===== src/rtl/otp_xor_sched_if.sv =====
// Bundle of SD-ctrl level handshake, gamma-generator handshake and RAM ports
// for otp_xor_sched; slave = scheduler side, master = environment side.
interface otp_xor_sched_if #(
    parameter int ADDR_W  = 10,
    parameter int BLOCK_W = 64
);
    logic               igen;
    logic               inew;
    logic               oready;
    logic               ogamma_new;
    logic               ogamma_req;
    logic               igamma_valid;
    logic [BLOCK_W-1:0] igamma;
    logic [ADDR_W-1:0]  oraddr;
    logic [3:0]         irdata;
    logic [ADDR_W-1:0]  owaddr;
    logic [3:0]         owdata;
    logic               owe;

    modport slave (
        input  igen, inew, igamma_valid, igamma, irdata,
        output oready, ogamma_new, ogamma_req, oraddr, owaddr, owdata, owe
    );

    modport master (
        output igen, inew, igamma_valid, igamma, irdata,
        input  oready, ogamma_new, ogamma_req, oraddr, owaddr, owdata, owe
    );
endinterface


===== src/rtl/otp_xor_sched.sv =====
// Sector-wide XOR of receive-RAM nibbles with OTP blocks into the transmit RAM.
// Define OTP_SCHED_PREFETCH_EN to double-buffer the pad and remove REQ/WAIT gaps.
module otp_xor_sched #(
    parameter int ADDR_W  = 10,
    parameter int BLOCK_W = 64
) (
    input  logic           iclk,
    input  logic           irst,
    otp_xor_sched_if.slave bus
);
    localparam int NIB_PER_BLK = BLOCK_W / 4;
    localparam int NIB_W       = $clog2(NIB_PER_BLK);

    typedef enum logic [2:0] {
        S_IDLE,
        S_REQ,
        S_WAIT,
        S_RUN,
        S_FLUSH,
        S_DONE
    } state_t;

    state_t             state;
    logic [ADDR_W-1:0]  cnt;
    logic [ADDR_W-1:0]  waddr;
    logic [BLOCK_W-1:0] gbuf;
    logic [3:0]         gnib;
    logic               inew_d;
    logic               we;
    logic               ready;
    logic               gamma_new;
    logic               gamma_req;
    logic               blk_end;
    logic               sect_end;

    assign blk_end  = &cnt[NIB_W-1:0];
    assign sect_end = &cnt;

`ifdef OTP_SCHED_PREFETCH_EN
    logic [BLOCK_W-1:0] gnext;
    logic               gfull;
    logic               pend;
    logic               have_next;
    logic               last_blk;
    logic               next_last;

    assign have_next = gfull || (pend && bus.igamma_valid);
    assign last_blk  = &cnt[ADDR_W-1:NIB_W];
    assign next_last = (&cnt[ADDR_W-1:NIB_W+1]) && !cnt[NIB_W];
`endif

    always_ff @(posedge iclk) begin
        if (irst) begin
            state     <= S_IDLE;
            cnt       <= '0;
            waddr     <= '0;
            gbuf      <= '0;
            gnib      <= '0;
            inew_d    <= 1'b0;
            we        <= 1'b0;
            ready     <= 1'b0;
            gamma_new <= 1'b0;
            gamma_req <= 1'b0;
`ifdef OTP_SCHED_PREFETCH_EN
            gnext     <= '0;
            gfull     <= 1'b0;
            pend      <= 1'b0;
`endif
        end else begin
            inew_d    <= bus.inew;
            gamma_new <= 1'b0;
            gamma_req <= 1'b0;
            we        <= 1'b0;
`ifdef OTP_SCHED_PREFETCH_EN
            // Outstanding block landing outside WAIT goes to the spare buffer.
            if (pend && bus.igamma_valid && state != S_WAIT) begin
                gnext <= bus.igamma;
                gfull <= 1'b1;
                pend  <= 1'b0;
            end
`endif
            case (state)
                S_IDLE: begin
                    // IV reload wins over a simultaneous start so it precedes the first request.
                    if (bus.inew && !inew_d) begin
                        gamma_new <= 1'b1;
`ifdef OTP_SCHED_PREFETCH_EN
                    end else if (bus.igen && !pend) begin
                        gfull     <= 1'b0;
                        pend      <= 1'b1;
`else
                    end else if (bus.igen) begin
`endif
                        cnt       <= '0;
                        gamma_req <= 1'b1;
                        state     <= S_REQ;
                    end
                end
                S_REQ: state <= S_WAIT;
                S_WAIT: begin
                    if (bus.igamma_valid) begin
                        gbuf  <= bus.igamma;
                        state <= bus.igen ? S_RUN : S_IDLE;
`ifdef OTP_SCHED_PREFETCH_EN
                        pend  <= 1'b0;
                        if (bus.igen && !last_blk) begin
                            gamma_req <= 1'b1;
                            pend      <= 1'b1;
                        end
`endif
                    end
                end
                S_RUN: begin
                    cnt   <= cnt + 1'b1;
                    we    <= 1'b1;
                    waddr <= cnt;
                    gnib  <= gbuf[{cnt[NIB_W-1:0], 2'b00} +: 4];
                    if (blk_end) begin
                        if (sect_end) begin
                            state <= S_FLUSH;
                        end else if (!bus.igen) begin
                            state <= S_IDLE;
                        end else begin
`ifdef OTP_SCHED_PREFETCH_EN
                            if (have_next) begin
                                gbuf  <= gfull ? gnext : bus.igamma;
                                gfull <= 1'b0;
                                pend  <= 1'b0;
                                if (!next_last) begin
                                    gamma_req <= 1'b1;
                                    pend      <= 1'b1;
                                end
                            end else begin
                                state <= S_WAIT;
                            end
`else
                            gamma_req <= 1'b1;
                            state     <= S_REQ;
`endif
                        end
                    end
                end
                S_FLUSH: begin
                    ready <= 1'b1;
                    state <= S_DONE;
                end
                S_DONE: begin
                    if (!bus.igen) begin
                        ready <= 1'b0;
                        state <= S_IDLE;
                    end
                end
                default: state <= S_IDLE;
            endcase
        end
    end

    assign bus.oraddr     = cnt;
    assign bus.owaddr     = waddr;
    assign bus.owe        = we;
    assign bus.owdata     = we ? (bus.irdata ^ gnib) : 4'h0;
    assign bus.oready     = ready;
    assign bus.ogamma_new = gamma_new;
    assign bus.ogamma_req = gamma_req;
endmodule


===== src/flat_wrapper.sv =====
// flat-port wrapper written by rule: the top's interface ports become plain ports
module otp_xor_sched_flat 
#(
    parameter int ADDR_W  = 10,
    parameter int BLOCK_W = 64
)
  (iclk, irst, bus_igen, bus_inew, bus_igamma_valid, bus_igamma, bus_irdata, bus_oready, bus_ogamma_new, bus_ogamma_req, bus_oraddr, bus_owaddr, bus_owdata, bus_owe);
  otp_xor_sched_if #(.ADDR_W(ADDR_W), .BLOCK_W(BLOCK_W)) bus_i ();
  input  logic iclk;
  input  logic irst;
  input wire logic [$bits(bus_i.igen)-1:0] bus_igen;
  input wire logic [$bits(bus_i.inew)-1:0] bus_inew;
  input wire logic [$bits(bus_i.igamma_valid)-1:0] bus_igamma_valid;
  input wire logic [$bits(bus_i.igamma)-1:0] bus_igamma;
  input wire logic [$bits(bus_i.irdata)-1:0] bus_irdata;
  output wire logic [$bits(bus_i.oready)-1:0] bus_oready;
  output wire logic [$bits(bus_i.ogamma_new)-1:0] bus_ogamma_new;
  output wire logic [$bits(bus_i.ogamma_req)-1:0] bus_ogamma_req;
  output wire logic [$bits(bus_i.oraddr)-1:0] bus_oraddr;
  output wire logic [$bits(bus_i.owaddr)-1:0] bus_owaddr;
  output wire logic [$bits(bus_i.owdata)-1:0] bus_owdata;
  output wire logic [$bits(bus_i.owe)-1:0] bus_owe;
  assign bus_i.igen = bus_igen;
  assign bus_i.inew = bus_inew;
  assign bus_i.igamma_valid = bus_igamma_valid;
  assign bus_i.igamma = bus_igamma;
  assign bus_i.irdata = bus_irdata;
  assign bus_oready = bus_i.oready;
  assign bus_ogamma_new = bus_i.ogamma_new;
  assign bus_ogamma_req = bus_i.ogamma_req;
  assign bus_oraddr = bus_i.oraddr;
  assign bus_owaddr = bus_i.owaddr;
  assign bus_owdata = bus_i.owdata;
  assign bus_owe = bus_i.owe;
  otp_xor_sched #(.ADDR_W(ADDR_W), .BLOCK_W(BLOCK_W)) u_core (.iclk(iclk), .irst(irst), .bus(bus_i));
endmodule

===== config.mk =====
export PLATFORM = asap7
export DESIGN_NAME = otp_xor_sched_flat
export DESIGN_NICKNAME = d
export VERILOG_FILES = /design/src/rtl/otp_xor_sched_if.sv /design/src/rtl/otp_xor_sched.sv /design/src/flat_wrapper.sv
export SDC_FILE = /design/constraint.sdc
export NUM_CORES = 1
export LEC_CHECK = 0
export BUFFER_PORTS_ARGS = -buffer_cell BUFx2_ASAP7_75t_R
export CAP_MARGIN = 20
export CORE_MARGIN = 1.2
export CORE_UTILIZATION = 60
export CORNER = TC
export CTS_CLUSTER_SIZE = 28
export DETAILED_ROUTE_END_ITERATION = 8
export PLACE_DENSITY_LB_ADDON = 0.15
export SYNTH_ARGS = -nofsm -noshare
export SYNTH_HDL_FRONTEND = slang
export SYNTH_SLANG_ARGS = --single-unit

===== constraint.sdc =====
# times in ps, capacitances in fF
create_clock -name iclk -period 900 [get_ports iclk]
set_clock_uncertainty 10 [all_clocks]
set_input_delay 270 -clock iclk [delete_from_list [all_inputs] [get_ports iclk]]
set_output_delay 270 -clock iclk [all_outputs]
set_load 5 [all_outputs]

### Word level (Yosys, flattened, before mapping)

Index checks and enable logic that the tools add are counted.
W data, S select, Z words.

* register bits after elaboration: 96
* bits of input ports: 73
* output and inout port bits: 28
* word-level logic and storage cells: 58

* add/sub/neg operators: 1
* equal/unequal tests: 10
* shift-type cells: 1
* multiplexer cells: 22
* bitwise operators: 2
* reduce and logical (&&, ||, !) cells: 12

Operator list (count)
* $shiftx A64 B7 Y4: 1
* $mux W10: 2
* $pmux W10 S2: 1
* $mux W3: 6
* $pmux W3 S6: 1
* $add A10 B1 Y10 const B: 1
* $reduce_and A10 Y1: 1
* $mux W1: 8
* $ne A2 B2 Y1 const B: 4
* $eq A3 B2 Y1 const B: 2
* $eq A3 B3 Y1 const B: 2
* $reduce_and A5 Y1: 1
* $mux W4: 1
* $pmux W1 S2: 2
* $reduce_and A2 Y1: 2
* $reduce_and A4 Y1: 1
* $reduce_bool A2 Y1: 2
* $xor A4 B4 Y4: 1
* $eq A3 B1 Y1 const B: 1
* $logic_not A3 Y1: 1
* $reduce_and A3 Y1: 1
* $mux W2: 1
* $ne A2 B1 Y1 const B: 1
* $reduce_or A2 Y1: 1
* 3 further kinds: 3

### Longest topological paths before layout

Gate-level depths: netlist of the first run.

* word-level depth: 4
* gate-level depth with buffers: 7

### Worst setup path after synthesis of the first run

OpenSTA, ideal clock, no wires.

* path type: input to output
* start: in bus_irdata[0]
* end: out bus_owdata[0]
* arrival: 327.7 ps
* slack: 292.3 ps
* cell stages on the path: 2
* buffers on the path: 0
* cells stage by stage: XNOR2x2 -> AND2x2

* longest elaborated chain between the ends: 2

Ends and longest elaborated chain
* start: declaration: line flat_wrapper.sv:15 `input wire logic [$bits(bus_i.irdata)-1:0] bus_irdata;`
* $xor A4 B4 Y4: line otp_xor_sched.sv:161 `assign bus.owdata = we ? (bus.irdata ^ gnib) : 4'h0;`
* $mux W4: line otp_xor_sched.sv:161
* end: declaration: line flat_wrapper.sv:21 `output wire logic [$bits(bus_i.owdata)-1:0] bus_owdata;`

Every way passes these cells.

### Worst setup path after layout of the first run

Ends and elaborated chain as after synthesis.

==> run metrics, run 1 <==
clk sinks=96; Mapped Area=66.8 um2; largest area contributor in the netlist=DFFHQNx1; synth warn=1; Tightest Pin Transition=275 ps; Synth cell types=29; setup repair bufs after CTS=0; Starting Density=62.1%; Avg WL per Cell=1.90 um; Overall Power=280 uW; most frequent cells in the layout=BUFx2 (115), DFFHQNx1 (96), OA211x2 (83); WHS Endpoint=u_core.bus.ogamma_new$_SDFF_PP0_; Rows=38; ANT cells=0; Worst EP required=620 ps; M3 WL=578 um; core footprint=107 um2; Mapped Cells=510; Slew Viols, Final=0; non-filler cells, final=662; net count of the finished layout=654; H-Tree Depth=3; hold depth=1; Root Buffer=BUFx2; Routed WL=1260 um; wire length on M4=125 um; placed cells=646; WP data arrival=364 ps; hpwl dp=890 um; clock insertion delay at the later pin of the skew report=68 ps; status=completed; DR DRC count=0; hold buffers post-CTS=0; Post-CTS Resized=0; PD cells=3750 nW/um2; RSZ-0062 raised after global routing=no; IO Count=101; worst reg2reg path depth=5; hold path startpoint=u_core.inew_d$_SDFF_PP0_; Leak Pwr=0.0708 uW; min-delay worst type=reg2reg; Critical R2R Capture=u_core.gbuf[3]$_SDFFE_PP0P_; #FFs+latches synth=96; Layout Utilization=69.4%; flop2flop setup slack=478 ps; vias in the first global route=4486; largest net degree at the start of global routing=116; final worst path period share=71.5%; P&R area growth vs syn=11.7%; reg2reg start=u_core.state[2]$_SDFFE_PP0P_; global-route wire length before repair=2030 um; CTS clk-pin slew, worst paths=40 ps; Crit. End Element=primary output; fraction of layout cells with a size suffix above 1=44.9%; CP Max Fanout=1; DP Area=73.4 um2; count of final hold-check violations=0; DR iter-0 viols=191; Max-Cap Viols=0; Max VDD drop=1.88 mV; drt first pass iters=3; synth top area cells=DFFHQNx1 (42%), OA211x2 (14%), NAND2x1 (9.2%), AO21x1 (6.9%), BUFx2 (4.6%); post-layout minimum cycle time=644 ps; via density per instance=7.21; GRT Residual Overflow=0; Final setup viols=0; Slew headroom=14.2%; most common cell after layout, fill and taps aside=BUFx2; DIE HEIGHT=12.9 um; die area=168 um2; critical path startpoint category=primary input; die width=12.9 um; Setup TNS=0 ps; total number of vias=4770; share of the yosys chip area belonging to registers=41.9%; Buffers on Ports=100; Synth Area per Inst=0.131 um2; Synth top area share=41.9%; Design Area, Final=74.6 um2; CTS buffer count=9; wire length on M2=505 um; post-route ant nets=0; critical setup path kind=in2out; net count after synthesis=583; overall routing resource usage=9.23%; fmax=1550 MHz; CTS tree=built; Clock Path Buffers=2; RD Place Congestion=0.553
## worst max path at each step
stage	cells after the start	endpoint	start	slack, ps
6_report	4	bus_owdata[0]	bus_irdata[0]	256
5_1_grt	4	bus_owdata[0]	bus_irdata[0]	254
2_1_floorplan	2	bus_owdata[0]	bus_irdata[0]	292
3_5_place_dp	4	bus_owdata[0]	bus_irdata[0]	256
3_3_place_gp	4	bus_owdata[1]	bus_irdata[1]	257
4_1_cts	4	bus_owdata[0]	bus_irdata[0]	255
## Yosys cell counts
master	instances
OR2x2	4
AOI21x1	5
NOR3x1	1
AO221x1	2
AO222x2	4
NAND2x1	70
AO32x1	2
NOR2x1	11
AO21x1	53
OR4x1	7
INVx1	45
BUFx6f	1
OA21x2	17
OAI21x1	5
AOI211x1	3
BUFx2	42
AND2x2	28
XNOR2x2	4
AOI22x1	3
NAND3x1	2
AOI221x1	3
OR3x2	1
AO33x2	2
DFFHQNx1	96
OR5x1	2
OA211x2	83
OR3x1	5
AND4x1	1
AND3x1	8
## state kept, by name, summed over array words and instances, names as in the netlist
| name | count |
|---|---|
| u_core.bus.owe | 1 |
| u_core.gnib | 4 |
| u_core.bus.oready | 1 |
| u_core.bus.oraddr | 10 |
| u_core.gbuf | 64 |
| u_core.state | 3 |
| u_core.bus.ogamma_req | 1 |
| u_core.inew_d | 1 |
| u_core.bus.owaddr | 10 |
| u_core.bus.ogamma_new | 1 |
## report_power, final
part	switching [uW]	internal [uW]	total (uW)
registers	7.91	145	153
logic	31.7	37.5	69.3
clock network	38.8	18.5	57.3
total	78.4	201	280
## cell type report
cell class | instances | area (um2)
Inverter | 45 | 1.98
Sequential cell | 96 | 28.0
Tap cell | 76 | 2.22
Fill cell | 604 | 32.9
Clock buffer | 16 | 1.21
Timing Repair Buffer | 103 | 7.61
Multi-Input combinational cell | 326 | 33.6
## metal layers
metal / vias to the layer above / track usage [%] / part of all wire, %
M7: - / 0 / 0
M6: 0 / 0 / 0
M5: 0 / 3.41 / 4.0
M4: 61 / 3.00 / 9.9
M3: 277 / 17.2 / 46
M2: 2503 / 21.8 / 40
M1: 1929 / - / -
## critical path: stages
cell	delay, ps
BUFx2	14
XNOR2x2	33
AND2x2	19
BUFx2	26
## cells by family (layout without fill, tap and decap cells)
| group | after synthesis | in the layout | share of synthesized area (%) |
|---|---|---|---|
| XOR/XNOR | 4 | 4 | 0.961 |
| AND/OR/NAND/NOR | 140 | 140 | 19.0 |
| AO/OA/AOI/OAI | 182 | 182 | 30.4 |
| buffers and inverters | 88 | 164 | 7.75 |
| flip-flops | 96 | 96 | 41.9 |
## stage by stage
stage	setup WS [ps]	hold slack (ps)
after detailed placement	256	46.6
final	256	45.2
after global routing	254	47.2
after CTS	255	45.2
after floorplan	292	45.3
after global placement	257	46.5
(Power assumes the default switching activity.)
==> run 2, diff against run 1 <==
--- a/config.mk
+++ b/config.mk
@@ -5,10 +5,11 @@
 export SDC_FILE = /design/constraint.sdc
 export NUM_CORES = 1
 export LEC_CHECK = 0
+export ABC_AREA = 1
 export BUFFER_PORTS_ARGS = -buffer_cell BUFx2_ASAP7_75t_R
 export CAP_MARGIN = 20
 export CORE_MARGIN = 1.2
-export CORE_UTILIZATION = 60
+export CORE_UTILIZATION = 57
 export CORNER = TC
 export CTS_CLUSTER_SIZE = 28
 export DETAILED_ROUTE_END_ITERATION = 8
==> constraint.sdc (replaced) <==
# times in ps, capacitances in fF
create_clock -name iclk -period 600 [get_ports iclk]
set_clock_uncertainty 10 [all_clocks]
set_input_delay 180 -clock iclk [delete_from_list [all_inputs] [get_ports iclk]]
set_output_delay 180 -clock iclk [all_outputs]
set_load 5 [all_outputs]
==> run 2 against run 1 <==
Against the previous run: cell count rose by 8.5%; global-route usage decreased by 0.71 points; sequential power grew 63%; die area is 15% higher; synthesized area grew 13%; routed wire length increased by 5.2%; setup slack worse by 110 ps; via count is 1.4% higher; combinational power rose by 98%; sequential cell count is the same; synthesized cell count is 9.0% higher; first-iteration DRC count fell by 34%; critical path type is now reg2out.
==> run metrics, run 2 <==
post-route ant nets=0 (unchanged); drt first pass iters=3 (unchanged); DR iter-0 viols=126 (-34%); setup repair bufs after CTS=0 (unchanged); Worst EP required=410 ps (-210 ps); count of final hold-check violations=0 (unchanged); global-route wire length before repair=2130 um (+4.5%); fmax=2200 MHz; Max VDD drop=2.20 mV (+17%); hpwl dp=991 um (+11%); share of the yosys chip area belonging to registers=37.1% (-4.9 points); Setup TNS=0 ps (unchanged); Synth Flop Type=DFFHQNx1; post-layout minimum cycle time=455 ps; Mapped Area=75.6 um2 (+13%); most common cell after layout, fill and taps aside=AOI21x1; net count of the finished layout=702 (+7.3%); clk sinks=96 (unchanged); CTS tree=built; fill count=709 (+17%); P&R area growth vs syn=8.63%; final worst path period share=75.8%; register with the most flip-flops=u_core.gbuf; CTS clk-pin slew, worst paths=27 ps (-13 ps); min-delay worst type=reg2reg; via density per instance=6.73 (-6.5%); CP Max Fanout=30 (+29); critical setup path kind=reg2out; largest net degree at the start of global routing=70 (-40%); Root Buffer=BUFx4; Clock Path Buffers=2 (unchanged); ANT cells=0 (unchanged); fraction of layout cells with a size suffix above 1=36.4% (-8.4 points); most frequent cell after synthesis=AOI21x1; CP max stage delay=72 ps (+38 ps); synth top area cells=DFFHQNx1 (37%), AOI21x1 (20%), OA21x2 (10%), OAI21x1 (5.9%), NAND2x1 (5.1%); Post-CTS Resized=0 (unchanged); CP max-delay cell=INVx2; synth warn=1 (unchanged); Final setup viols=0 (unchanged); Tightest Pin Transition=176 ps (-98.5 ps); CP delay by family, top=buffers and inverters; max reg flops=64 (unchanged); Max-Cap Viols=0 (unchanged); WP data arrival=265 ps (-99 ps); most frequent cells in the layout=AOI21x1 (127), BUFx2 (101), DFFHQNx1 (95); Post-synth ARST share=0% (unchanged); IO Count=101 (unchanged); #FFs+latches synth=96 (unchanged); Mapped Cells=556 (+9.0%); Crit. End Element=primary output; critical path startpoint category=flip-flop; most frequent cells after synthesis=AOI21x1 (127), DFFHQNx1 (96), OA21x2 (77); Routed WL=1330 um (+5.2%); Worst Setup Slack, final=145 ps (-111 ps); core footprint=130 um2 (+21%); vias in the first global route=4583 (+2.2%); Buffers on Ports=100 (unchanged); status=completed; Starting Density=58.2% (-3.9 points); H-Tree Depth=3 (unchanged); GRT Residual Overflow=0 (unchanged); Slew headroom=44.9% (+31 points); PD cells=6080 nW/um2 (+62%); cell breakdown of the critical path=INVx2, BUFx2; Synth Area per Inst=0.136 um2 (+3.8%); Avg WL per Cell=1.85 um (-3.0%); Slew Viols, Final=0 (unchanged); Leak Pwr=0.0753 uW (+6.4%); largest area contributor in the netlist=DFFHQNx1; clock insertion delay at the later pin of the skew report=67 ps (-2 ps); CTS buffer count=9 (unchanged); Synth top area share=37.1% (-4.9 points); die width=13.9 um (+7.4%); total number of vias=4835 (+1.4%); overall routing resource usage=8.52% (-0.71 points); Rows=42 (+11%); DR DRC count=0 (unchanged); hold buffers post-CTS=0 (unchanged); Synth cell types=27 (-6.9%); net count after synthesis=629 (+7.9%); DIE HEIGHT=13.9 um (+7.4%); die area=194 um2 (+15%); DP Worst Slack=149 ps (-106 ps); Buf/Inv on CP=2 (unchanged); RSZ-0062 raised after global routing=no; RD Place Congestion=0.543 (-1.8%)
-- run 2: routing by layer --
layer	up-vias	wire [um]	track usage [%]	share of wire [%]
M1	2004	-	-	-
M2	2553	550	19.3	42
M3	213	621	16.3	47
M4	63	89	2.49	6.7
M5	2	64	3.70	4.8
M6	0	0	0	0
M7	-	0	0	0
-- run 2: per-stage QoR --
step,cells,cell area [um2],total power (uW),hold slack (ps),util [%]
2_1_floorplan,556,75.6,390,40.4,-
3_3_place_gp,702,80.3,395,42.0,61.8
3_5_place_dp,702,80.3,397,42.5,61.8
4_1_cts,718,82.1,501,42.1,63.2
5_1_grt,718,82.1,514,44.2,63.2
6_report,718,82.1,499,41.8,63.2
-- run 2: worst paths after layout --
check                               startpoint                      endpoint  slack, ps  cells after the start
max          u_core.bus.oraddr[0]$_SDFFE_PP0P_                 bus_oraddr[0]        145                      2
min               u_core.gbuf[31]$_SDFFE_PP0P_  u_core.gbuf[31]$_SDFFE_PP0P_         42                      1
max reg2reg       u_core.state[0]$_SDFFE_PP0P_  u_core.gbuf[29]$_SDFFE_PP0P_        245                      6
min reg2reg       u_core.gbuf[31]$_SDFFE_PP0P_  u_core.gbuf[31]$_SDFFE_PP0P_         42                      1
-- run 2: cells by family after synthesis --
logic type | after synthesis | synth area share [%]
flip-flops | 96 | 37.1
AO/OA/AOI/OAI | 258 | 37.8
buffers and inverters | 90 | 10.4
AND/OR/NAND/NOR | 112 | 14.7
-- run 2: layout make-up --
type | count | area, um2 | area share, %
clock buffers | 15 | 1.71 | 2.08
clock inverters | 1 | 0.0729 | 0.0888
inverters | 46 | 2.16 | 2.63
multi-input cells | 370 | 39.7 | 48.3
flip-flops and latches | 96 | 28.0 | 34.1
well taps | 84 | 2.45 | 2.98
repair buffers | 106 | 8.00 | 9.75
-- run 2: worst register-to-register path, delay by kind of cell (launching register included) --
family / cells / stage delay, ps
flops: 1 / 87
simple gates: 2 / 87
buf+inv: 2 / 96
compound gates: 2 / 60
-- run 2: where the power goes --
group	internal [uW]	leakage, uW	switching, uW	total (uW)
sequential	230	0.0213	20.1	250
clock	50.9	0.00217	60.8	112
combinational	59.1	0.0519	78.3	137
==> run 3, diff against run 2 <==
--- a/config.mk
+++ b/config.mk
@@ -5,11 +5,11 @@
 export SDC_FILE = /design/constraint.sdc
 export NUM_CORES = 1
 export LEC_CHECK = 0
-export ABC_AREA = 1
+export ABC_AREA = 0
 export BUFFER_PORTS_ARGS = -buffer_cell BUFx2_ASAP7_75t_R
 export CAP_MARGIN = 20
 export CORE_MARGIN = 1.2
-export CORE_UTILIZATION = 57
+export CORE_UTILIZATION = 56
 export CORNER = TC
 export CTS_CLUSTER_SIZE = 28
 export DETAILED_ROUTE_END_ITERATION = 8
==> constraint.sdc (replaced) <==
# times in ps, capacitances in fF
create_clock -name iclk -period 470 [get_ports iclk]
set_clock_uncertainty 10 [all_clocks]
set_input_delay 141 -clock iclk [delete_from_list [all_inputs] [get_ports iclk]]
set_output_delay 141 -clock iclk [all_outputs]
set_load 5 [all_outputs]
==> run 3 against run 2 <==
Against the previous run: critical path depth unchanged; sequential cell count stayed put; via count down 2.0%; non-clock buffer count grew 1; clock power grew 38%; first-iteration DRC count down 12%; setup slack got worse by 100 ps; total power is 17% higher; worst hold slack gained 5.3 ps; cell count is 7.0% lower; combinational power is 4% lower; utilization up 3.2 points.
==> run metrics, run 3 (synthesized netlist as in run 1, its figures left out) <==
drt first pass iters=4 (+1); P&R area growth vs syn=13.6%; Max VDD drop=4.17 mV (+90%); RSZ-0062 raised after global routing=no; Design Area, Final=75.9 um2 (-7.6%); via density per instance=7.10 (+5.4%); PD cells=7670 nW/um2 (+26%); CTS clk-pin slew, worst paths=28 ps (about the same); Leak Pwr=0.0730 uW (-3.1%); Critical Path Source=u_core.bus.oraddr[0]$_SDFFE_PP0P_; final worst path period share=90.7%; core footprint=114 um2 (-12%); Rows=39 (-7.1%); DIE HEIGHT=13.3 um (-4.3%); most common cell after layout, fill and taps aside=BUFx2; die area=177 um2 (-8.4%); CTS tree=built; Final setup viols=0 (unchanged); Clock Path Buffers=2 (unchanged); Critical R2R Capture=u_core.gbuf[3]$_SDFFE_PP0P_; Crit. End Element=primary output; register with the most flip-flops=u_core.gbuf; global-route wire length before repair=2070 um (-2.4%); fraction of layout cells with a size suffix above 1=45.3% (+8.8 points); reg2reg start=u_core.state[2]$_SDFFE_PP0P_; net count of the finished layout=658 (-6.3%); wire length on M2=529 um (-3.8%); critical setup path kind=reg2out; WP data arrival=275 ps (+10 ps); count of final hold-check violations=0 (unchanged); Tightest Pin Transition=231 ps (+54.4 ps); clk sinks=96 (unchanged); setup repair bufs after CTS=0 (unchanged); worst reg2reg path depth=5 (-1); Root Buffer=BUFx4; post-route ant nets=0 (unchanged); RD Place Congestion=0.548 (+0.94%); Slew headroom=27.9% (-17 points); wire length on M4=113 um (+27%); Overall Power=582 uW (+17%); fmax=2350 MHz; M3 WL=582 um (-6.3%); min-delay worst type=reg2reg; Buffers on Ports=100 (unchanged); Worst EP required=319 ps (-91 ps); max reg flops=64 (unchanged); H-Tree Depth=3 (unchanged); Slew Viols, Final=0 (unchanged); Post-CTS Resized=0 (unchanged); critical path startpoint category=flip-flop; CTS buffer count=9 (unchanged); DR iter-0 viols=111 (-12%); Setup TNS=0 ps (unchanged); largest net degree at the start of global routing=94 (+34%); Critical Path End=bus_oraddr[0]; total number of vias=4740 (-2.0%); GRT Residual Overflow=0 (unchanged); hpwl dp=934 um (-5.8%); Starting Density=58.4% (+0.23 points); hold path startpoint=u_core.inew_d$_SDFF_PP0_; DP Area=73.9 um2 (-8.0%); die width=13.3 um (-4.3%); Routed WL=1290 um (-2.5%); hold buffers post-CTS=0 (unchanged); most frequent cells in the layout=BUFx2 (102), DFFHQNx1 (96), OA211x2 (83); clock insertion delay at the later pin of the skew report=66 ps (about the same); vias in the first global route=4486 (-2.1%); flop2flop setup slack=68 ps (-177 ps); overall routing resource usage=8.88% (+0.36 points); DR DRC count=0 (unchanged); IO Count=101 (unchanged); Avg WL per Cell=1.93 um (+4.8%); CP Max Fanout=18 (-40%); post-layout minimum cycle time=426 ps; ANT cells=0 (unchanged); Max-Cap Viols=0 (unchanged); status=completed
==> run 3: cell count changes in the layout (fill, tap and decap cells not counted), moves of 7 or more <==
cell and delta:
OR4x1 +7, NOR2x1 -20, OA211x2 +81, OA21x2 -60, AO21x1 +39, AOI21x1 -122
OAI21x1 -33, NAND2x1 +26, AND2x2 +19
==> run 3: routing by layer <==
layer | part of all wire [%] | vias up | GRT usage [%]
M2 | 41 | 2490 | 20.6
M5 | 5.2 | 0 | 4.11
M3 | 45 | 253 | 16.0
M6 | 0 | 0 | 0
M7 | 0 | - | 0
M4 | 8.7 | 60 | 3.22
M1 | - | 1937 | -
==> run 3: layout make-up <==
cell class / count / area (um2)
Clock buffer: 16 / 2.00
Fill cell: 632 / 38.4
Inverter: 45 / 1.98
Multi-Input combinational cell: 326 / 33.6
Sequential cell: 96 / 28.0
Tap cell: 78 / 2.27
Timing Repair Buffer: 107 / 8.02
==> run 3: how the worst min path moves through the flow <==
| stage | end | slack (ps) | cells past startpoint |
|---|---|---|---|
| 6_report | u_core.bus.ogamma_new$_SDFF_PP0_ | 47 | 1 |
| 5_1_grt | u_core.bus.ogamma_new$_SDFF_PP0_ | 48 | 1 |
| 4_1_cts | u_core.bus.ogamma_new$_SDFF_PP0_ | 47 | 1 |
| 3_5_place_dp | u_core.bus.ogamma_new$_SDFF_PP0_ | 47 | 1 |
| 3_3_place_gp | u_core.bus.ogamma_new$_SDFF_PP0_ | 46 | 1 |
| 2_1_floorplan | u_core.bus.ogamma_new$_SDFF_PP0_ | 45 | 1 |
==> run 3: critical path, cell delays in order (launching register included) <==
cell      delay, ps
DFFHQNx1        107
INVx1            53
BUFx2            44
==> run 3: metrics by stage <==
| stage | hold slack [ps] | setup WS (ps) | cells | util [%] |
|---|---|---|---|---|
| 4_1_cts | 47.1 | 41.2 | 668 | 66.4 |
| 6_report | 47.1 | 43.8 | 668 | 66.4 |
| 3_3_place_gp | 46.5 | 85.0 | 652 | 64.6 |
| 5_1_grt | 48.0 | 28.5 | 668 | 66.4 |
| 3_5_place_dp | 47.4 | 83.4 | 652 | 64.6 |
| 2_1_floorplan | 45.3 | 120 | 510 | - |
==> run 3: power breakdown <==
| group | internal, uW | switching, uW | leakage [uW] |
|---|---|---|---|
| clock | 78.0 | 76.6 | 0.00258 |
| sequential | 279 | 16.0 | 0.0212 |
| combinational | 71.7 | 60.4 | 0.0493 |
| total | 429 | 153 | 0.0730 |
